Note: the PDK is modified. The flow below ran on IHP SG13G2 with a modified .lib file, in which the cells' delays, pin capacitances and power were randomly rescaled. The results are therefore not those of the original IHP SG13G2. The other PDK files (.lef, .gds, wire RC) are unchanged.

$ cat config.mk
export PLATFORM = ihp-sg13g2
export DESIGN_NAME = aes_core_sched_flat
export DESIGN_NICKNAME = d
export VERILOG_FILES = /design/src/rtl/aes_core_sched_if.sv /design/src/rtl/aes_core_sched.sv /design/src/flat_wrapper.sv
export SDC_FILE = /design/constraint.sdc
export NUM_CORES = 1
export LEC_CHECK = 0
export ABC_AREA = 1
export CAP_MARGIN = 30
export CORE_AREA = 20 20 334 337
export CTS_CLUSTER_DIAMETER = 100
export DETAILED_ROUTE_END_ITERATION = 8
export DIE_AREA = 0 0 354 357
export DONT_BUFFER_PORTS = 1
export LIB_FILES = /design/modified/sg13g2_stdcell_typ_1p20V_25C.lib
export PLACE_DENSITY = 0.3
export SYNTH_ARGS = -nofsm -noshare
export SYNTH_HDL_FRONTEND = slang
export SYNTH_SLANG_ARGS = --single-unit
export TNS_END_PERCENT = 100
$ cat constraint.sdc
create_clock -name clk -period 1 [get_ports clk]
set_clock_uncertainty 0.1 [all_clocks]
set_input_delay 0.15 -clock clk [delete_from_list [all_inputs] [get_ports clk]]
set_output_delay 0.15 -clock clk [all_outputs]
set_load 0.05 [all_outputs]
$ cat src/rtl/aes_core_sched_if.sv
// Client/datapath/response bundle around the shared AES round scheduler.
// slave = scheduler side, master = requesters, round datapath and consumer.
interface aes_core_sched_if #(
   parameter int NREQ = 2,
   parameter int IDW  = $clog2(NREQ)
);
   logic [NREQ-1:0]        req_valid;
   logic [NREQ-1:0]        req_ready;
   logic [NREQ-1:0][127:0] req_pt;
   logic [NREQ-1:0][127:0] req_key;
   logic                   core_load;
   logic                   core_en;
   logic [3:0]             core_round;
   logic [127:0]           core_pt;
   logic [127:0]           core_key;
   logic [127:0]           core_ct;
   logic                   rsp_valid;
   logic                   rsp_ready;
   logic [IDW-1:0]         rsp_id;
   logic [127:0]           rsp_ct;
   logic                   busy;

   modport slave (
      input  req_valid, req_pt, req_key, core_ct, rsp_ready,
      output req_ready, core_load, core_en, core_round, core_pt, core_key,
             rsp_valid, rsp_id, rsp_ct, busy
   );

   modport master (
      output req_valid, req_pt, req_key, core_ct, rsp_ready,
      input  req_ready, core_load, core_en, core_round, core_pt, core_key,
             rsp_valid, rsp_id, rsp_ct, busy
   );
endinterface

$ cat src/rtl/aes_core_sched.sv
// Round-robin scheduler sharing one multicycle AES-128 round datapath
// between NREQ requesters; sequences key add + ROUNDS rounds, returns tagged ct.
module aes_core_sched #(
   parameter int NREQ   = 2,
   parameter int ROUNDS = 10,
   parameter int IDW    = $clog2(NREQ)
) (
   input logic             clk,
   input logic             rst_n,
   aes_core_sched_if.slave bus
);
   typedef enum logic [1:0] {IDLE, ROUND, RESP} state_e;

   state_e         state_q, state_d;
   logic [3:0]     rnd_q, rnd_d;
   logic [IDW-1:0] last_q, last_d;
   logic [IDW-1:0] id_q, id_d;

   logic           any_req;
   logic [IDW-1:0] gnt_id;
   logic [IDW-1:0] cand;
   logic           grant_ok;
   logic [NREQ-1:0] ready;
   logic           load, en;
   logic [3:0]     round;
   logic [127:0]   pt, key;

   // Search starts one past the last winner and wraps, so the first hit is fair.
   always_comb begin
      any_req = 1'b0;
      gnt_id  = '0;
      cand    = '0;
      for (int k = 1; k <= NREQ; k++) begin
         cand = IDW'((int'(last_q) + k) % NREQ);
         if (!any_req && bus.req_valid[cand]) begin
            any_req = 1'b1;
            gnt_id  = cand;
         end
      end
   end

   always_comb begin
      state_d  = state_q;
      rnd_d    = rnd_q;
      last_d   = last_q;
      id_d     = id_q;
      grant_ok = 1'b0;
      ready    = '0;
      load     = 1'b0;
      en       = 1'b0;
      round    = 4'd0;
      pt       = '0;
      key      = '0;
      case (state_q)
         IDLE:  grant_ok = 1'b1;
         ROUND: begin
            en    = 1'b1;
            round = rnd_q;
            if (rnd_q == 4'(ROUNDS)) state_d = RESP;
            else                     rnd_d   = rnd_q + 4'd1;
         end
         RESP: begin
            if (bus.rsp_ready) begin
               grant_ok = 1'b1;
               state_d  = IDLE;
            end
         end
         default: state_d = IDLE;
      endcase
      // A grant in RESP overlaps the response handshake, keeping the core busy back-to-back.
      if (grant_ok && any_req) begin
         ready[gnt_id] = 1'b1;
         load          = 1'b1;
         pt            = bus.req_pt[gnt_id];
         key           = bus.req_key[gnt_id];
         id_d          = gnt_id;
         last_d        = gnt_id;
         rnd_d         = 4'd1;
         state_d       = ROUND;
      end
   end

   always_ff @(posedge clk or negedge rst_n) begin
      if (!rst_n) begin
         state_q <= IDLE;
         rnd_q   <= 4'd0;
         last_q  <= IDW'(NREQ - 1);
         id_q    <= '0;
      end else begin
         state_q <= state_d;
         rnd_q   <= rnd_d;
         last_q  <= last_d;
         id_q    <= id_d;
      end
   end

   assign bus.req_ready  = ready;
   assign bus.core_load  = load;
   assign bus.core_en    = en;
   assign bus.core_round = round;
   assign bus.core_pt    = pt;
   assign bus.core_key   = key;
   assign bus.rsp_valid  = (state_q == RESP);
   assign bus.rsp_id     = id_q;
   assign bus.rsp_ct     = (state_q == RESP) ? bus.core_ct : '0;
   assign bus.busy       = (state_q != IDLE);
endmodule

$ cat src/flat_wrapper.sv
// flat-port wrapper written by rule: the top's interface ports become plain ports
module aes_core_sched_flat 
#(
   parameter int NREQ   = 2,
   parameter int ROUNDS = 10,
   parameter int IDW    = $clog2(NREQ)
)
  (clk, rst_n, bus_req_valid, bus_req_pt, bus_req_key, bus_core_ct, bus_rsp_ready, bus_req_ready, bus_core_load, bus_core_en, bus_core_round, bus_core_pt, bus_core_key, bus_rsp_valid, bus_rsp_id, bus_rsp_ct, bus_busy);
  aes_core_sched_if #(.NREQ(NREQ), .IDW(IDW)) bus_i ();
  input logic clk;
  input logic rst_n;
  input wire logic [$bits(bus_i.req_valid)-1:0] bus_req_valid;
  input wire logic [$bits(bus_i.req_pt)-1:0] bus_req_pt;
  input wire logic [$bits(bus_i.req_key)-1:0] bus_req_key;
  input wire logic [$bits(bus_i.core_ct)-1:0] bus_core_ct;
  input wire logic [$bits(bus_i.rsp_ready)-1:0] bus_rsp_ready;
  output wire logic [$bits(bus_i.req_ready)-1:0] bus_req_ready;
  output wire logic [$bits(bus_i.core_load)-1:0] bus_core_load;
  output wire logic [$bits(bus_i.core_en)-1:0] bus_core_en;
  output wire logic [$bits(bus_i.core_round)-1:0] bus_core_round;
  output wire logic [$bits(bus_i.core_pt)-1:0] bus_core_pt;
  output wire logic [$bits(bus_i.core_key)-1:0] bus_core_key;
  output wire logic [$bits(bus_i.rsp_valid)-1:0] bus_rsp_valid;
  output wire logic [$bits(bus_i.rsp_id)-1:0] bus_rsp_id;
  output wire logic [$bits(bus_i.rsp_ct)-1:0] bus_rsp_ct;
  output wire logic [$bits(bus_i.busy)-1:0] bus_busy;
  assign bus_i.req_valid = bus_req_valid;
  assign bus_i.req_pt = bus_req_pt;
  assign bus_i.req_key = bus_req_key;
  assign bus_i.core_ct = bus_core_ct;
  assign bus_i.rsp_ready = bus_rsp_ready;
  assign bus_req_ready = bus_i.req_ready;
  assign bus_core_load = bus_i.core_load;
  assign bus_core_en = bus_i.core_en;
  assign bus_core_round = bus_i.core_round;
  assign bus_core_pt = bus_i.core_pt;
  assign bus_core_key = bus_i.core_key;
  assign bus_rsp_valid = bus_i.rsp_valid;
  assign bus_rsp_id = bus_i.rsp_id;
  assign bus_rsp_ct = bus_i.rsp_ct;
  assign bus_busy = bus_i.busy;
  aes_core_sched #(.NREQ(NREQ), .ROUNDS(ROUNDS), .IDW(IDW)) u_core (.clk(clk), .rst_n(rst_n), .bus(bus_i));
endmodule
$ cat ihp-sg13g2_excerpts/config.mk
# Some lines of ihp-sg13g2/config.mk
# A value set with ?= is a default, which the design's own settings replace.
export DONT_USE_CELLS += \
sg13g2_lgcp_1 \
sg13g2_sighold \
sg13g2_slgcp_1 \
sg13g2_dfrbp_2
export CORE_MARGIN ?= 17.5
export PLACE_DENSITY ?= 0.65
export MIN_ROUTING_LAYER    ?= Metal2
export MAX_ROUTING_LAYER    ?= Metal5
$ cat ihp-sg13g2_excerpts/tech.lef
# Some lines of ihp-sg13g2/lef/sg13g2_tech.lef
LAYER Metal2
  TYPE ROUTING ;
  DIRECTION VERTICAL ;
  PITCH 0.48 ;
  WIDTH 0.20 ;
END Metal2
LAYER Metal3
  TYPE ROUTING ;
  DIRECTION HORIZONTAL ;
  PITCH 0.42 ;
  WIDTH 0.20 ;
END Metal3
LAYER Metal4
  TYPE ROUTING ;
  DIRECTION VERTICAL ;
  PITCH 0.48 ;
  WIDTH 0.20 ;
END Metal4
LAYER Metal5
  TYPE ROUTING ;
  DIRECTION HORIZONTAL ;
  PITCH 0.42 ;
  WIDTH 0.20 ;
END Metal5
# Some lines of ihp-sg13g2/lef/sg13g2_stdcell.lef
SITE CoreSite
  CLASS CORE ;
  SIZE 0.48 BY 3.78 ;
END CoreSite
$ cat ihp-sg13g2_excerpts/setRC.tcl
# Some lines of ihp-sg13g2/setRC.tcl
# kohm/um and pF/um, for estimates until the routed wires are extracted.
set_layer_rc -layer Metal2 -resistance 2.53519E-03 -capacitance 1.69121E-04
set_layer_rc -layer Metal3 -resistance 1.54329E-03 -capacitance 1.82832E-04
set_layer_rc -layer Metal4 -resistance 6.31424E-04 -capacitance 1.66454E-04
set_layer_rc -layer Metal5 -resistance 6.84051E-04 -capacitance 8.57431E-05
set_wire_rc -signal -resistance 2.07259E-03 -capacitance 1.73072E-04
set_wire_rc -clock -resistance 2.48603E-03 -capacitance 1.44812E-04
$ cat ihp-sg13g2_excerpts/modified/cells.lib
/* Modified .lib (not the original IHP SG13G2 values) */
/* Excerpt of the modified library that the flow read. Cells: for some kinds of gate, the type with
   the most total area after synthesis (run 1). It also covers part of the worst setup path after
   layout (run 1). Delay tables are given for some arcs of that path, cut to the rows and columns
   near its slews and loads. Of an arc's conditions, only those that set its delay on the path are
   kept. The other tables are samples, cut to their first index points. Other cells, attributes and
   tables are omitted. */
/* /design/modified/sg13g2_stdcell_typ_1p20V_25C.lib (modified) */
library (sg13g2_stdcell_typ_1p20V_25C) {
  delay_model : table_lookup;
  capacitive_load_unit (1,pf);
  leakage_power_unit : "1pW";
  time_unit : "1ns";
  voltage_unit : "1V";
  nom_voltage : 1.2;
  power_lut_template (POWER_7x7ds1) {
    variable_1 : input_transition_time;
    variable_2 : total_output_net_capacitance;
  }
  lu_table_template (TIMING_DELAY_7x7ds1) {
    variable_1 : input_net_transition;
    variable_2 : total_output_net_capacitance;
  }
  cell (sg13g2_a21o_1) {
    area : 12.7008;
    cell_leakage_power : 58.5695;
    pin (X) {
      direction : "output";
      function : "((A1*A2)+B1)";
      max_capacitance : 0.3;
      timing () {
        related_pin : "A1";
        timing_sense : positive_unate;
        timing_type : combinational;
        cell_rise (TIMING_DELAY_7x7ds1) {
          index_1 ("0.0186, 0.0966");
          index_2 ("0.001, 0.0234");
          values ( \
            "0.0815764, 0.152975", \
            "0.117809, 0.189334" \
          );
        }
      }
    }
    pin (A1) {
      direction : "input";
      capacitance : 0.00296216;
    }
    pin (A2) {
      direction : "input";
      capacitance : 0.00306;
    }
    pin (B1) {
      direction : "input";
      capacitance : 0.00286848;
    }
  }
  cell (sg13g2_buf_2) {
    area : 9.072;
    pin (X) {
      direction : "output";
      function : "A";
      max_capacitance : 0.6;
      timing () {
        related_pin : "A";
        timing_sense : positive_unate;
        timing_type : combinational;
        cell_rise (TIMING_DELAY_7x7ds1) {
          index_1 ("0.0966, 0.174, 0.3294");
          index_2 ("0.001, 0.0468");
          values ( \
            "0.0850926, 0.149898", \
            "0.107137, 0.17329", \
            "0.139041, 0.209042" \
          );
        }
      }
    }
    pin (A) {
      direction : "input";
      capacitance : 0.00220018;
    }
  }
  cell (sg13g2_buf_8) {
    area : 23.5872;
    cell_leakage_power : 505.664;
    pin (X) {
      direction : "output";
      function : "A";
      max_capacitance : 2.4;
    }
    pin (A) {
      direction : "input";
      capacitance : 0.00719526;
    }
  }
  cell (sg13g2_dfrbpq_1) {
    area : 48.9888;
    cell_leakage_power : 408.413;
    pin (Q) {
      direction : "output";
      function : "IQ";
      max_capacitance : 0.3;
    }
    pin (CLK) {
      direction : "input";
      capacitance : 0.00271429;
    }
    pin (D) {
      direction : "input";
      capacitance : 0.00139123;
    }
    pin (RESET_B) {
      direction : "input";
      capacitance : 0.00498493;
    }
    ff (IQ,IQN) {
      clear : "RESET_B'";
      clocked_on : "CLK";
      next_state : "D";
    }
  }
  cell (sg13g2_dfrbpq_2) {
    area : 50.8032;
    pin (Q) {
      direction : "output";
      function : "IQ";
      max_capacitance : 0.6;
      timing () {
        related_pin : "CLK";
        timing_sense : non_unate;
        timing_type : rising_edge;
        cell_fall (TIMING_DELAY_7x7ds1) {
          index_1 ("0.0186, 0.0966, 0.174");
          index_2 ("0.001, 0.0468, 0.078");
          values ( \
            "0.186812, 0.256669, 0.295935", \
            "0.228898, 0.298675, 0.337984", \
            "0.257251, 0.327022, 0.366335" \
          );
        }
      }
    }
    pin (CLK) {
      direction : "input";
      capacitance : 0.00272348;
    }
    pin (D) {
      direction : "input";
      capacitance : 0.00139481;
    }
    pin (RESET_B) {
      direction : "input";
      capacitance : 0.00502811;
    }
    ff (IQ,IQN) {
      clear : "RESET_B'";
      clocked_on : "CLK";
      next_state : "D";
    }
  }
  cell (sg13g2_inv_1) {
    area : 5.4432;
    cell_leakage_power : 27.7214;
    pin (Y) {
      direction : "output";
      function : "!(A)";
      max_capacitance : 0.3;
      internal_power () {
        related_pin : "A";
        rise_power (POWER_7x7ds1) {
          index_1 ("0.0186, 0.0966");
          index_2 ("0.001, 0.0234");
          values ( \
            "0.00194351, 0.00249924", \
            "0.00194294, 0.00218989" \
          );
        }
      }
    }
    pin (A) {
      direction : "input";
      capacitance : 0.00278143;
    }
  }
  cell (sg13g2_inv_4) {
    area : 10.8864;
    pin (Y) {
      direction : "output";
      function : "!(A)";
      max_capacitance : 1.2;
      timing () {
        related_pin : "A";
        timing_sense : negative_unate;
        timing_type : combinational;
        cell_rise (TIMING_DELAY_7x7ds1) {
          index_1 ("0.0186, 0.0966");
          index_2 ("0.001, 0.0936, 0.156");
          values ( \
            "0.0190494, 0.0962269, 0.14571", \
            "0.0354152, 0.144579, 0.195977" \
          );
        }
      }
    }
    pin (A) {
      direction : "input";
      capacitance : 0.0108845;
    }
  }
  cell (sg13g2_nand2b_2) {
    area : 14.5152;
    pin (Y) {
      direction : "output";
      function : "!(!A_N*B)";
      max_capacitance : 0.6;
      timing () {
        related_pin : "B";
        timing_sense : negative_unate;
        timing_type : combinational;
        cell_fall (TIMING_DELAY_7x7ds1) {
          index_1 ("0.0186, 0.0966, 0.174");
          index_2 ("0.001, 0.0468");
          values ( \
            "0.0324459, 0.152333", \
            "0.0572871, 0.201044", \
            "0.0710872, 0.243381" \
          );
        }
      }
    }
    pin (A_N) {
      direction : "input";
      capacitance : 0.00169375;
    }
    pin (B) {
      direction : "input";
      capacitance : 0.00432406;
    }
  }
  cell (sg13g2_nand3_1) {
    area : 9.072;
    cell_leakage_power : 47.9516;
    pin (Y) {
      direction : "output";
      function : "!(A*B*C)";
      max_capacitance : 0.3;
      internal_power () {
        related_pin : "C";
        rise_power (POWER_7x7ds1) {
          index_1 ("0.0186, 0.0966");
          index_2 ("0.001, 0.0234, 0.039");
          values ( \
            "0.00321315, 0.00322943, 0.00317531", \
            "0.00292309, 0.00308367, 0.00307574" \
          );
        }
      }
    }
    pin (A) {
      direction : "input";
      capacitance : 0.00221742;
    }
    pin (B) {
      direction : "input";
      capacitance : 0.00231731;
    }
    pin (C) {
      direction : "input";
      capacitance : 0.00229396;
    }
  }
  cell (sg13g2_nor2_2) {
    area : 10.8864;
    pin (Y) {
      direction : "output";
      function : "!(A+B)";
      max_capacitance : 0.3;
      timing () {
        related_pin : "A";
        timing_sense : negative_unate;
        timing_type : combinational;
        cell_rise (TIMING_DELAY_7x7ds1) {
          index_1 ("0.0186, 0.0966");
          index_2 ("0.001, 0.0234");
          values ( \
            "0.044122, 0.118947", \
            "0.0702555, 0.153326" \
          );
        }
      }
    }
    pin (A) {
      direction : "input";
      capacitance : 0.00539709;
    }
    pin (B) {
      direction : "input";
      capacitance : 0.00521202;
    }
  }
  cell (sg13g2_nor2b_1) {
    area : 9.072;
    cell_leakage_power : 65.129;
    pin (Y) {
      direction : "output";
      function : "!(A+!B_N)";
      max_capacitance : 0.3;
    }
    pin (A) {
      direction : "input";
      capacitance : 0.00271884;
    }
    pin (B_N) {
      direction : "input";
      capacitance : 0.00210731;
    }
  }
  cell (sg13g2_o21ai_1) {
    area : 9.072;
    cell_leakage_power : 87.3816;
    pin (Y) {
      direction : "output";
      function : "!((A1+A2)*B1)";
      max_capacitance : 0.3;
      timing () {
        related_pin : "A2";
        timing_sense : negative_unate;
        timing_type : combinational;
        cell_rise (TIMING_DELAY_7x7ds1) {
          index_1 ("0.0186, 0.0966");
          index_2 ("0.001, 0.0234");
          values ( \
            "0.0549748, 0.203382", \
            "0.0826236, 0.236872" \
          );
        }
      }
      timing () {
        related_pin : "B1";
        timing_sense : negative_unate;
        timing_type : combinational;
        when : "(!A1 * A2)";
        cell_fall (TIMING_DELAY_7x7ds1) {
          index_1 ("0.0186, 0.0966, 0.174");
          index_2 ("0.001, 0.0234");
          values ( \
            "0.0287005, 0.117896", \
            "0.0482396, 0.155011", \
            "0.0586151, 0.186739" \
          );
        }
      }
      internal_power () {
        related_pin : "B1";
        rise_power (POWER_7x7ds1) {
          index_1 ("0.0186, 0.0966, 0.174");
          index_2 ("0.001, 0.0234, 0.039");
          values ( \
            "0.00238207, 0.00310443, 0.00309371", \
            "0.00216635, 0.00277245, 0.00282726", \
            "0.00237491, 0.00256898, 0.00276077" \
          );
        }
      }
    }
    pin (A1) {
      direction : "input";
      capacitance : 0.00279839;
    }
    pin (A2) {
      direction : "input";
      capacitance : 0.0027727;
    }
    pin (B1) {
      direction : "input";
      capacitance : 0.00266399;
    }
  }
}
The following results are with the modified .lib, not the original.
# Word level (Yosys, flattened, before mapping)
# Index checks and enable logic that the tools add are counted.
# op_classes
reduce_logical	9
n_lt_le_gt_ge	4
n_addsub	3
mux	30
n_eq_ne	7
# ops
cell	n
128-bit 2-to-1 mux	7
4-bit 2-to-1 mux	4
1-bit 2-to-1 mux	12
2-bit 2-to-1 mux	4
1-bit by 2-bit less-than comparator with 1-bit output, second input constant	3
2-bit one-hot mux with 3 select lines	1
4-bit by 1-bit adder with 4-bit output, second input constant	1
4-bit equality test, second input constant	1
2-bit nonzero test	2
1-bit logical AND	3
3-bit by 1-bit inequality test with 1-bit output, second input constant	1
3-bit by 2-bit inequality test with 1-bit output, second input constant	1
3-bit AND reduction	1
1-bit adder, second input constant	2
2-bit by 1-bit equality test with 1-bit output, second input constant	1
2-bit equality test, second input constant	1
2-bit zero test	1
2-bit by 1-bit inequality test with 1-bit output, second input constant	1
2-bit inequality test, second input constant	1
1-bit one-hot mux with 2 select lines	1
2-bit AND reduction	1
1-bit demux with 1-bit select	1
1-bit greater-or-equal comparator, second input constant	1
1-bit zero test	1
# totals
input_bits	645
output_inout_bits	395
word_cells	57
regBits	8

# Logic depth before layout (Yosys ltp)
# Gate-level depths: netlist (run 1).
# depth
depth_word	12
depth_mapped	8
ltp_nobuf	6

# Worst setup path before layout (run 1)
# OpenSTA, ideal clock, no wires.
# synth_timing
path_type	reg2out
startpoint	register u_core.state_q[1]
endpoint	output bus_rsp_ct[107]
arrival_time_ps	1333
stages_incl_launch_ff	7
setup_slack_ps	-583
path_cell_list	dfrbpq_1 -> inv_4 -> nor2_1 -> inv_1 -> buf_2 -> buf_2 -> nor2b_1
# synth_between
elab_chain_cells	2
# synth_lines
element	line_no	source
from (decl)	aes_core_sched.sv:14	state_e state_q, state_d;
from (signal assigned)	aes_core_sched.sv:90	state_q <= state_d;
2-bit equality test	-	
via bus_rsp_valid	flat_wrapper.sv:23	output wire logic [$bits(bus_i.rsp_valid)-1:0] bus_rsp_valid;
128-bit 2-to-1 mux	aes_core_sched.sv:105	assign bus.rsp_ct = (state_q == RESP) ? bus.core_ct : '0;
to (decl)	flat_wrapper.sv:25	output wire logic [$bits(bus_i.rsp_ct)-1:0] bus_rsp_ct;
# The timed path passes the listed nets, and every way through them passes these cells.

# Worst setup path after layout (run 1)
# layout_timing
startpoint	register u_core.state_q[0]
endpoint	output bus_core_pt[85]
# layout_between
elab_chain_cells	4
word_cells_on_any_way	5
classes_between	eq/ne: 1; mux: 2; reduce/logical: 2
# layout_lines
element	line_no	source
2-bit equality test / 2-bit zero test (equally long branches)	aes_core_sched.sv:54	case (state_q)
1-bit one-hot mux with 2 select lines *	aes_core_sched.sv:54	
1-bit logical AND *	aes_core_sched.sv:71	if (grant_ok && any_req) begin
128-bit 2-to-1 mux *	aes_core_sched.sv:71	
to (decl)	flat_wrapper.sv:21	output wire logic [$bits(bus_i.core_pt)-1:0] bus_core_pt;
# Mark *: on every way between the ends. The rest lies on a longest branch, timed or not.

# Use of the excerpt's cells after synthesis (run 1)
# synth_cells_by_type
cell	n	total_area_um2
o21ai_1	261	2367.8
nand3_1	258	2340.6
inv_1	266	1447.9
nor2b_1	131	1188.4
buf_8	37	872.7
dfrbpq_1	8	391.9
buf_2	37	335.7
inv_4	2	21.8
nor2_2	2	21.8
nand2b_2	1	14.5
a21o_1	1	12.7
other types (11)	49	462.6
all cells	1053	9478.4

# Worst setup path after layout (run 1), arc by arc
# With extracted wires. A load is pins plus wire; the timer also models wire resistance, so a delay can differ from the table's value at that load.
# layout_path_start
path_type	reg2out
launch_clk_at_ns	0.1066
# layout_path_arcs
cell	arc	edge_in_out	wire_delay_in_ns	input_slew_ns	fanout	output_load_pF	arc_delay_ns	out_arrival_ns
dfrbpq_2	CLK to Q	rise to fall	0.0000	0.0179	2	0.0161	0.2094	0.3160
inv_4	A to Y	fall to rise	0.0002	0.0421	2	0.0068	0.0294	0.3457
o21ai_1	B1 to Y	rise to fall	0.0000	0.0214	2	0.0064	0.0510	0.3967
buf_1	A to X	fall to fall	0.0000	0.0502	1	0.0102	0.0808	0.4775
nor2_2	A to Y	fall to rise	0.0002	0.0372	3	0.0119	0.0876	0.5654
nand2b_2	B to Y	rise to fall	0.0001	0.0732	3	0.0296	0.1349	0.7003
buf_8	A to X	fall to fall	0.0008	0.1240	6	0.0812	0.1224	0.8236
buf_16	A to X	fall to fall	0.0060	0.0458	4	0.0380	0.0751	0.9047
buf_8	A to X	fall to fall	0.0004	0.0215	2	0.0068	0.0605	0.9656
o21ai_1	A2 to Y	fall to rise	0.0000	0.0167	1	0.0201	0.1805	1.1461
buf_2	A to X	rise to rise	0.0006	0.2112	1	0.0088	0.1262	1.2730
buf_8	A to X	rise to rise	0.0001	0.0341	1	0.0590	0.0776	1.3506
# layout_path_end
arrival_time_ns	1.3523
required_ns	0.7500
setup_slack_ns	-0.6023

The following results are with the modified .lib, not the original.
==> out/metrics.cfg, run 1 <==
[power_and_ir_drop]
total_power_mw = 17.38
pwr_density_cell_nw_per_um2 = 919.3
leakage_nw = 2897
vdd_drop_max_mv = 9.155

[placement]
dp_slack_ns = -0.7875
gp_congestion = 0.7685
dp_hpwl_um = 75520
dp.cells = 1614
io_buffers = 0
dpl_cell_area_um2 = 13820

[worst_setup_path]
cp.required_ns = 0.75
crit_type = register to output pin
path_cells = inv_4 -> o21ai_1 -> buf_1 -> nor2_2 -> nand2b_2 -> buf_8 -> buf_16 -> buf_8 -> o21ai_1 -> buf_2 -> buf_8
max_stage_delay_ns = 0.21
cp_top_family = buffers and inverters
cpMaxStageDelayCell = dfrbpq_2
arrival_ns = 1.35
ff2ff_setup_slack_ns = -0.47
crit_top_cell = buf_8
path_max_fanout = 6
end_kind = output pin
cp-start-kind = register
worst-path-buf-inv = 7

[floorplan]
dieArea_um2 = 126400
initial_utilization_pct = 9.639
die_x_um = 354
core_um2 = 98340
rows = 83
die_y_um = 357
tap_cells = 0
ios = 1040

[run]
cap_violations = 0

[sta]
hold_ws_ns = 0.05040
final.setup.tns_ns = -175.52
period_share_pct = 160.2
fin_crit_ns = 1.602
setup_viol = 401
slew_violations = 0
tightest_slew_ns = 0.2754
fmax_mhz = 624.1
setup_slack_ns = -0.6023
rsz0062_at_grt = true
max_slew_margin_pct = 89.02
drv_fanout = 0
finalHoldViolCount = 0

[routing]
wl_um = 82550
routedWlPerCell_um = 49.79
viasPerCell = 5.889
vias = 9764
drcViolationCount = 0
drt_pre_antenna_iters = 4
ant_nets = 0
drt_iter0_markers = 747

[yosys]
synth_most_common_cell = inv_1
ys.warnings.count = 1
synth_commonest_cells = inv_1, o21ai_1, nand3_1
yosys.area.top_type = o21ai_1
synth_area_um2 = 9478
synth_cells = 1053
ys_ff_latch = 8
yosysSeqAreaShare_pct = 4.135
synth_nets = 1698
yosys-top-cells-area = o21ai_1, nand3_1, inv_1, nor2b_1, buf_8
netlist.area_leader.share_pct = 24.98
synth.distinct_cells = 22
syn_avg_cell_area_um2 = 9.001
ys.flop_type = dfrbpq_1

[finish]
final_cells = 1658
final_area_um2 = 18910
syn_to_final_growth_pct = 99.50
nNetsFinal = 2304
fill_cells = 7115
utilization_pct = 19.23
drive_gt1_share_pct = 38.48
diodes = 0

[clocking]
h-tree-depth = 1
ctsLongestPathBuffers = 2
cts-root-buf = buf_16
clk-insertion-delay-late_ns = 0.11
clk_pin_slew_worst_paths_ns = 0.02
cts_tree = built
cts_buffers = 3
cts.sinks = 8

[global_route]
grt_max_degree = 9
grt_use_metal3_pct = 14.10
grt_use_total_pct = 7.890
grt_pass1_wl_um = 104400
metal2_usage_pct = 17.32
grt_pass1_vias = 9536
antenna_found_initial = 4
grt-busiest-layer = Metal2
metal4_usage_pct = 0.4425
grt_overflow = 0

[outcome]
violations = negative setup slack
status = complete, but fails checks

[hold_path]
hold_class = input pin to asynchronous set/reset pin

[routing by layer]
metal	wire length, um	vias to the layer above
Metal1	-	4562
Metal2	36530	4744
Metal3	42000	440
Metal4	3939	18
Metal5	83	-
[where the power goes]
group,total (mW),internal (mW),switching [mW]
Combinational,16.0,7.43,8.62
Clock,0.599,0.474,0.122
Sequential,0.738,0.668,0.0701
Total,17.4,8.57,8.81
[cells by family after synthesis]
logic type | synth area share [%]
AOI/OAI and AO/OA | 25.33
buffers and inverters | 31.28
DFF | 4.135
and+or+nand+nor | 39.26
[worst register-to-register path, delay by kind of cell, from the launching register on]
kind | cells | stage delay (ns)
flops | 1 | 0.21
compound gates | 3 | 0.16
buf+inv | 14 | 0.82
[area by class of cell]
type                       count  area, um^2  share of cell area (%)
clock buffer                   4       143.3                  0.7580
inverter                     268        1471                   7.782
sequential                     8       393.7                   2.082
timing repair buffer         702       10630                   56.22
multi-input combinational    676        6271                   33.16
[flip-flops by register name, summed over array words and instances, names as in the netlist]
signal	cells
u_core.rnd_q	4
u_core.bus.rsp_id	1
u_core.state_q	2
u_core.last_q	1
[cell usage in the layout, fill, tap and decap left out, types with 2 or more instances in the layout]
cell type  Yosys  routed
buf_4          2     155
dfrbpq_1       8       7
nor2_2         2       4
nor2b_2        0      39
o21ai_1      261     261
buf_8         37     165
nor2_1         9       7
buf_2         37     232
inv_4          2       2
nand3_1      258     258
buf_1         23     117
buf_16         2      37
nor2b_1      131      92
inv_1        266     265
nand2_1        7       7
[what timing repair did]
action / 4_1_cts / 5_1_grt
hold buffers: 0 / 0
pin swaps: 44 / 72
gates resized for setup: 403 / 241
endpoints found under the setup margin: 401 / 402
setup buffers: 31 / 17
[worst paths after layout]
| kind | depth (start not counted) | endpoint | startpoint |
|---|---|---|---|
| worst min register to register | 2 | u_core.bus.rsp_id | u_core.bus.rsp_id |
| worst max register to register | 17 | u_core.state_q[1] | u_core.state_q[0] |
| min in group clk | 4 | u_core.state_q[1] | bus_rsp_ready |
| worst max-delay path | 11 | bus_core_pt[85] | u_core.state_q[0] |
| max in group asynchronous | 0 | u_core.state_q[0] | rst_n |
| worst min-delay path | 0 | u_core.bus.rsp_id | rst_n |
No activity file was read; power rests on OpenSTA's default activity.
==> run 2, diff against run 1 <==
==> constraint.sdc (replaced) <==
create_clock -name clk -period 1 [get_ports clk]
set_clock_uncertainty 0.1 [all_clocks]
set_input_delay 0.3 -clock clk [delete_from_list [all_inputs] [get_ports clk]]
set_output_delay 0.3 -clock clk [all_outputs]
set_load 0.05 [all_outputs]
The following results are with the modified .lib, not the original.
==> run 2 against run 1 <==
  * Core utilization is 2.8 points higher
  * Fmax is 6.3% lower
  * Cell area is 14% higher
  * Routed wire length is 8.1% lower
  * Sequential cell count stayed put
  * Non-clock buffer count is 26 lower
  * Clock power is 1% lower
  * Hold slack better by 0.15 ns
  * Cell count is 1.6% lower
  * The flow still finishes with violations (negative setup slack)
  * Critical path depth stayed put
==> out/metrics.cfg, run 2 (synthesis results as in run 1) <==
[sta]
rsz0062_at_grt = true  ; unchanged
fmax_mhz = 584.5  ; was 624.1 MHz
finalHoldViolCount = 0  ; unchanged
setup_viol = 401  ; unchanged
drv_fanout = 0  ; unchanged
period_share_pct = 171.1  ; was 160.2%
setup_slack_ns = -0.7108  ; was -0.6023 ns
fin_crit_ns = 1.711  ; was 1.602 ns
max_slew_margin_pct = 89.14  ; was 89.02%
slew_violations = 0  ; unchanged
tightest_slew_ns = 0.2722  ; was 0.2754 ns

[global_route]
antenna_found_initial = 2  ; was 4
grt_pass1_vias = 9069  ; was 9536
grt_max_degree = 9  ; unchanged
grt_pass1_wl_um = 93890  ; was 104400 um
grt_use_total_pct = 6.950  ; was 7.890%
grt_overflow = 0  ; unchanged

[floorplan]
tap_cells = 0  ; unchanged
dieArea_um2 = 126400  ; unchanged
die_x_um = 354  ; unchanged
initial_utilization_pct = 9.639  ; unchanged
ios = 1040  ; unchanged
core_um2 = 98340  ; unchanged
rows = 83  ; unchanged
die_y_um = 357  ; unchanged

[worst_setup_path]
arrival_ns = 1.31  ; was 1.35 ns
path_max_fanout = 7  ; was 6
worst_r2r_path_depth = 12  ; was 17
timing.rr.end = u_core.rnd_q[3]  ; was u_core.state_q[1]
r2r-start = u_core.state_q[1]  ; was u_core.state_q[0]
path_cells = inv_4 -> o21ai_1 -> nor2_2 -> buf_2 -> nand2b_2 -> buf_2 -> buf_16 -> buf_16 -> buf_8 -> o21ai_1 -> buf_4  ; was inv_4 -> o21ai_1 -> buf_1 -> nor2_2 -> nand2b_2 -> buf_8 -> buf_16 -> buf_8 -> o21ai_1 -> buf_2 -> buf_8
cpMaxStageDelayCell = dfrbpq_2  ; unchanged
ff2ff_setup_slack_ns = -0.29  ; was -0.47 ns
cp_top_family = buffers and inverters  ; unchanged
crit_start = u_core.state_q[0]  ; unchanged
worst-path-buf-inv = 7  ; unchanged
crit_type = register to output pin  ; unchanged
cp-start-kind = register  ; unchanged
end_kind = output pin  ; unchanged
max_stage_delay_ns = 0.21  ; about the same
cp.required_ns = 0.60  ; was 0.75 ns

[clocking]
clk-insertion-delay-late_ns = 0.11  ; about the same
cts-root-buf = buf_16  ; unchanged
cts_tree = built  ; unchanged
cts_buffers = 3  ; unchanged
h-tree-depth = 1  ; unchanged
ctsLongestPathBuffers = 2  ; unchanged
cts.sinks = 8  ; unchanged
clk_pin_slew_worst_paths_ns = 0.02  ; about the same

[power_and_ir_drop]
leakage_nw = 2875  ; was 2897 nW
total_power_mw = 19.12  ; was 17.38 mW
vdd_drop_max_mv = 11.15  ; was 9.155 mV
pwr_density_cell_nw_per_um2 = 884.0  ; was 919.3 nW/um^2

[finish]
final_area_um2 = 21630  ; was 18910 um^2
drive_gt1_share_pct = 45.04  ; was 38.48%
largest_reg_flops = 4  ; unchanged
fill_cells = 6887  ; was 7115
top_register = u_core.rnd_q  ; unchanged
reg.largest.list = u_core.rnd_q (4), u_core.state_q (2)  ; unchanged
multiInputGateArea_um2 = 6608  ; was 6271 um^2
nNetsFinal = 2278  ; was 2304
seqCellArea_um2 = 397.4  ; was 393.7 um^2
final_cell_mix = inv_1, o21ai_1, buf_8  ; was inv_1, o21ai_1, nand3_1
syn_to_final_growth_pct = 128.2  ; was 99.50%
diodes = 0  ; unchanged

[hold_path]
hold_class = input pin to asynchronous set/reset pin  ; unchanged

[placement]
dp_hpwl_um = 67310  ; was 75520 um
dp_slack_ns = -1.130  ; was -0.7875 ns
dpl_cell_area_um2 = 13840  ; was 13820 um^2
io_buffers = 0  ; unchanged
gp_congestion = 0.7397  ; was 0.7685

[run]
cap_violations = 0  ; unchanged

[routing]
wl_um = 75840  ; was 82550 um
vias = 9497  ; was 9764
ant_nets = 0  ; unchanged
viasPerCell = 5.819  ; was 5.889
routedWlPerCell_um = 46.47  ; was 49.79 um
drt_pre_antenna_iters = 4  ; unchanged
drcViolationCount = 0  ; unchanged
drt_iter0_markers = 606  ; was 747

[outcome]
violations = negative setup slack  ; unchanged
status = complete, but fails checks  ; unchanged

==> run 2: changes by cell type in the layout (fill, tap and decap cells not counted), sizes merged <==
cell,before,now
buf,706,680
==> run 2: worst max path at each step <==
stage / end / cells past startpoint
2_1_floorplan: bus_core_key[0] / 8
3_3_place_gp: bus_core_pt[8] / 8
3_5_place_dp: bus_core_pt[8] / 10
4_1_cts: bus_core_pt[24] / 10
5_1_grt: bus_core_pt[8] / 11
6_report: bus_core_pt[24] / 11
==> run 2: layout make-up <==
cell class | count | area share (%)
clock buffer | 4 | 0.6628
inverter | 268 | 6.972
multi-input combinational | 676 | 30.56
sequential | 8 | 1.837
timing repair buffer | 676 | 59.97
==> run 2: per-stage QoR <==
stage | setup TNS, ns | cells | utilization, % | hold slack, ns
floorplan | -194.87 | 1053 | - | 0.1988
CTS | -271.78 | 1587 | 16.14 | 0.2100
finish | -223.74 | 1632 | 21.99 | 0.2045
detailed placement | -281.00 | 1573 | 14.07 | 0.2861
global placement | -281.77 | 1571 | 14.06 | 0.2999
global route | -270.26 | 1632 | 21.99 | 0.2089
==> run 2: where the power goes <==
part	switching [mW]	total [mW]	internal, mW
clock	0.115	0.592	0.474
sequential	0.0581	0.733	0.675
combinational	8.84	17.8	8.95
==> run 2: per-layer routing <==
layer | global-route usage [%] | vias up | wire length [um]
Metal1 | - | 4509 | -
Metal3 | 12.55 | 419 | 37100
Metal4 | 0.2112 | 14 | 2914
Metal5 | 0.05900 | - | 207
Metal2 | 15.20 | 4555 | 35620
==> run 2: what timing repair did <==
item / 4_1_cts / 5_1_grt
setup endpoints to repair: 401 / 401
pin swaps: 23 / 101
gates resized for setup: 277 / 646
setup buffers: 11 / 49
hold endpoints to repair: 0 / 0
hold buffers: 0 / 0
==> run 2: worst reg2reg max path: cells and delay by family (launching register included) <==
family / cells / stage delay (ns)
buf+inv: 8 / 0.58
flops: 1 / 0.21
simple gates: 4 / 0.28
==> run 3, diff against run 2 <==
CTS_BUF_LIST = sg13g2_buf_4   (was unset)
The following results are with the modified .lib, not the original.
==> run 3 against run 2 <==
  * The flow still finishes with violations (negative setup slack)
  * Hold slack lost 0.044 ns
  * First-iteration DRC count decreased by 6.3%
  * Setup slack worse by 0.052 ns
  * Global-route usage grew 0.053 points
  * Sequential cell count unchanged
  * Critical path type unchanged
  * Largest cell class unchanged
==> out/metrics.cfg, run 3 (synthesis results as in run 1) <==
[placement]
dpl_cell_area_um2 = 13840  ; unchanged
io_buffers = 0  ; unchanged
dp_hpwl_um = 67310  ; unchanged
gp_congestion = 0.7397  ; unchanged
dp.cells = 1573  ; unchanged

[worst_setup_path]
arrival_ns = 1.36  ; was 1.31 ns
end_kind = output pin  ; unchanged
cp.required_ns = 0.60  ; about the same
crit_type = register to output pin  ; unchanged
path_max_fanout = 8  ; was 7
cp-start-kind = register  ; unchanged

[clocking]
postCtsHoldBufs = 0  ; unchanged
clk-insertion-delay-late_ns = 0.15  ; was 0.11 ns
cts.sinks = 8  ; unchanged
clk_pin_slew_worst_paths_ns = 0.04  ; was 0.02 ns
h-tree-depth = 1  ; unchanged
cts_buffers = 3  ; unchanged
cts-root-buf = buf_4  ; was buf_16
ctsLongestPathBuffers = 2  ; unchanged
cts_tree = built  ; unchanged

[finish]
final_cells = 1595  ; was 1632
final_area_um2 = 17410  ; was 21630 um^2
top_register = u_core.rnd_q  ; unchanged
largest_reg_flops = 4  ; unchanged
final_common_cell = inv_1
final_cell_mix = inv_1, o21ai_1, nand3_1  ; was inv_1, o21ai_1, buf_8
multiInputGateArea_um2 = 6608  ; unchanged
seqCellArea_um2 = 395.5  ; was 397.4 um^2
fill_cells = 7243  ; was 6887
utilization_pct = 17.71  ; was 21.99%
nNetsFinal = 2241  ; was 2278
syn_to_final_growth_pct = 83.69  ; was 128.2%
diodes = 0  ; unchanged
reg.largest.list = u_core.rnd_q (4), u_core.state_q (2)  ; unchanged
drive_gt1_share_pct = 42.82  ; was 45.04%

[global_route]
grt_overflow = 0  ; unchanged
grt_use_metal3_pct = 12.61  ; was 12.55%
grt_pass1_vias = 9142  ; was 9069
antenna_found_initial = 2  ; unchanged
metal2_usage_pct = 15.36  ; was 15.20%
grt_use_total_pct = 7.003  ; was 6.950%
metal4_usage_pct = 0.2112  ; unchanged
grt-busiest-layer = Metal2  ; unchanged
grt_pass1_wl_um = 94590  ; was 93890 um
grt_max_degree = 9  ; unchanged

[power_and_ir_drop]
vdd_drop_max_mv = 10.92  ; was 11.15 mV
leakage_nw = 2914  ; was 2875 nW
pwr_density_cell_nw_per_um2 = 882.1  ; was 884.0 nW/um^2

[hold_path]
hold_class = input pin to asynchronous set/reset pin  ; unchanged

[routing]
ant_nets = 0  ; unchanged
vias = 9190  ; was 9497
wl_um = 72820  ; was 75840 um
routedWlPerCell_um = 45.66  ; was 46.47 um
viasPerCell = 5.762  ; was 5.819
dr_wl_metal3_um = 36480  ; was 37100 um
drt_iter0_markers = 568  ; was 606
drt_pre_antenna_iters = 4  ; unchanged
route.metal4.wl_um = 2580  ; was 2914 um
drcViolationCount = 0  ; unchanged
wl_metal2_um = 33550  ; was 35620 um

[sta]
period_share_pct = 176.2  ; was 171.1%
setup_viol = 401  ; unchanged
slew_violations = 0  ; unchanged
max_slew_margin_pct = 89.98  ; was 89.14%
setup_slack_ns = -0.7624  ; was -0.7108 ns
fmax_mhz = 567.4  ; was 584.5 MHz
tightest_slew_ns = 0.2514  ; was 0.2722 ns
rsz0062_at_grt = true  ; unchanged
drv_fanout = 0  ; unchanged
finalHoldViolCount = 0  ; unchanged
fin_crit_ns = 1.762  ; was 1.711 ns

[outcome]
status = complete, but fails checks  ; unchanged
violations = negative setup slack  ; unchanged

[run]
cap_violations = 0  ; unchanged

[floorplan]
ios = 1040  ; unchanged
rows = 83  ; unchanged
die_y_um = 357  ; unchanged
dieArea_um2 = 126400  ; unchanged
tap_cells = 0  ; unchanged
core_um2 = 98340  ; unchanged
die_x_um = 354  ; unchanged
initial_utilization_pct = 9.639  ; unchanged

run 3: path summary, 6_finish.rpt:
check | from | endpoint | slack [ns] | depth (start not counted)
min reg2reg | u_core.rnd_q[1] | u_core.rnd_q[1] | 0.30 | 2
min | rst_n | u_core.rnd_q[2] | 0.16 | 0
max reg2reg | u_core.state_q[1] | u_core.rnd_q[2] | -0.25 | 11
min in group clk | u_core.rnd_q[1] | u_core.rnd_q[1] | 0.30 | 2
max | u_core.state_q[0] | bus_core_pt[24] | -0.76 | 11
max in group asynchronous | rst_n | u_core.bus.rsp_id | 0.61 | 0
run 3: what timing repair did:
item                                    CTS  global route
pin swaps                                41            42
gates resized for setup                 423           123
setup buffers                            14            10
endpoints found under the setup margin  401           401
run 3: per-layer routing:
layer | vias to the layer above | share of wire (%)
Metal5 | - | 0.28
Metal4 | 12 | 3.5
Metal3 | 328 | 50
Metal2 | 4430 | 46
Metal1 | 4420 | -
run 3: cell type report:
class                      instances  area share, %
timing repair buffer             639          50.90
multi-input combinational        676          37.95
inverter                         268          8.597
sequential                         8          2.272
clock buffer                       3         0.2501
clock inverter                     1        0.03126
run 3: worst max-delay path: stages (launching register included):
cell and delay, ns:
dfrbpq_2 0.21, inv_4 0.04, o21ai_1 0.06, nor2_2 0.12
buf_2 0.10, nand2b_2 0.08, buf_1 0.08, buf_8 0.08
buf_4 0.09, buf_1 0.08, o21ai_1 0.12, buf_4 0.15
run 3: metrics by stage:
stage          hold slack [ns]  power [mW]  TNS [ns]  setup slack, ns
2_1_floorplan           0.1988       9.358   -194.87          -0.5757
3_3_place_gp            0.2999       12.36   -281.77          -0.9665
3_5_place_dp            0.2861       12.28   -281.00           -1.130
4_1_cts                 0.1702       14.62   -283.52          -0.8467
5_1_grt                 0.1635       16.22   -305.41          -0.9144
6_report                0.1605       15.36   -251.10          -0.7624
run 3: power by group:
group          switching, mW  internal (mW)
Clock                 0.0772          0.120
Combinational           8.34           6.09
Sequential            0.0545          0.670
Total                   8.47           6.88
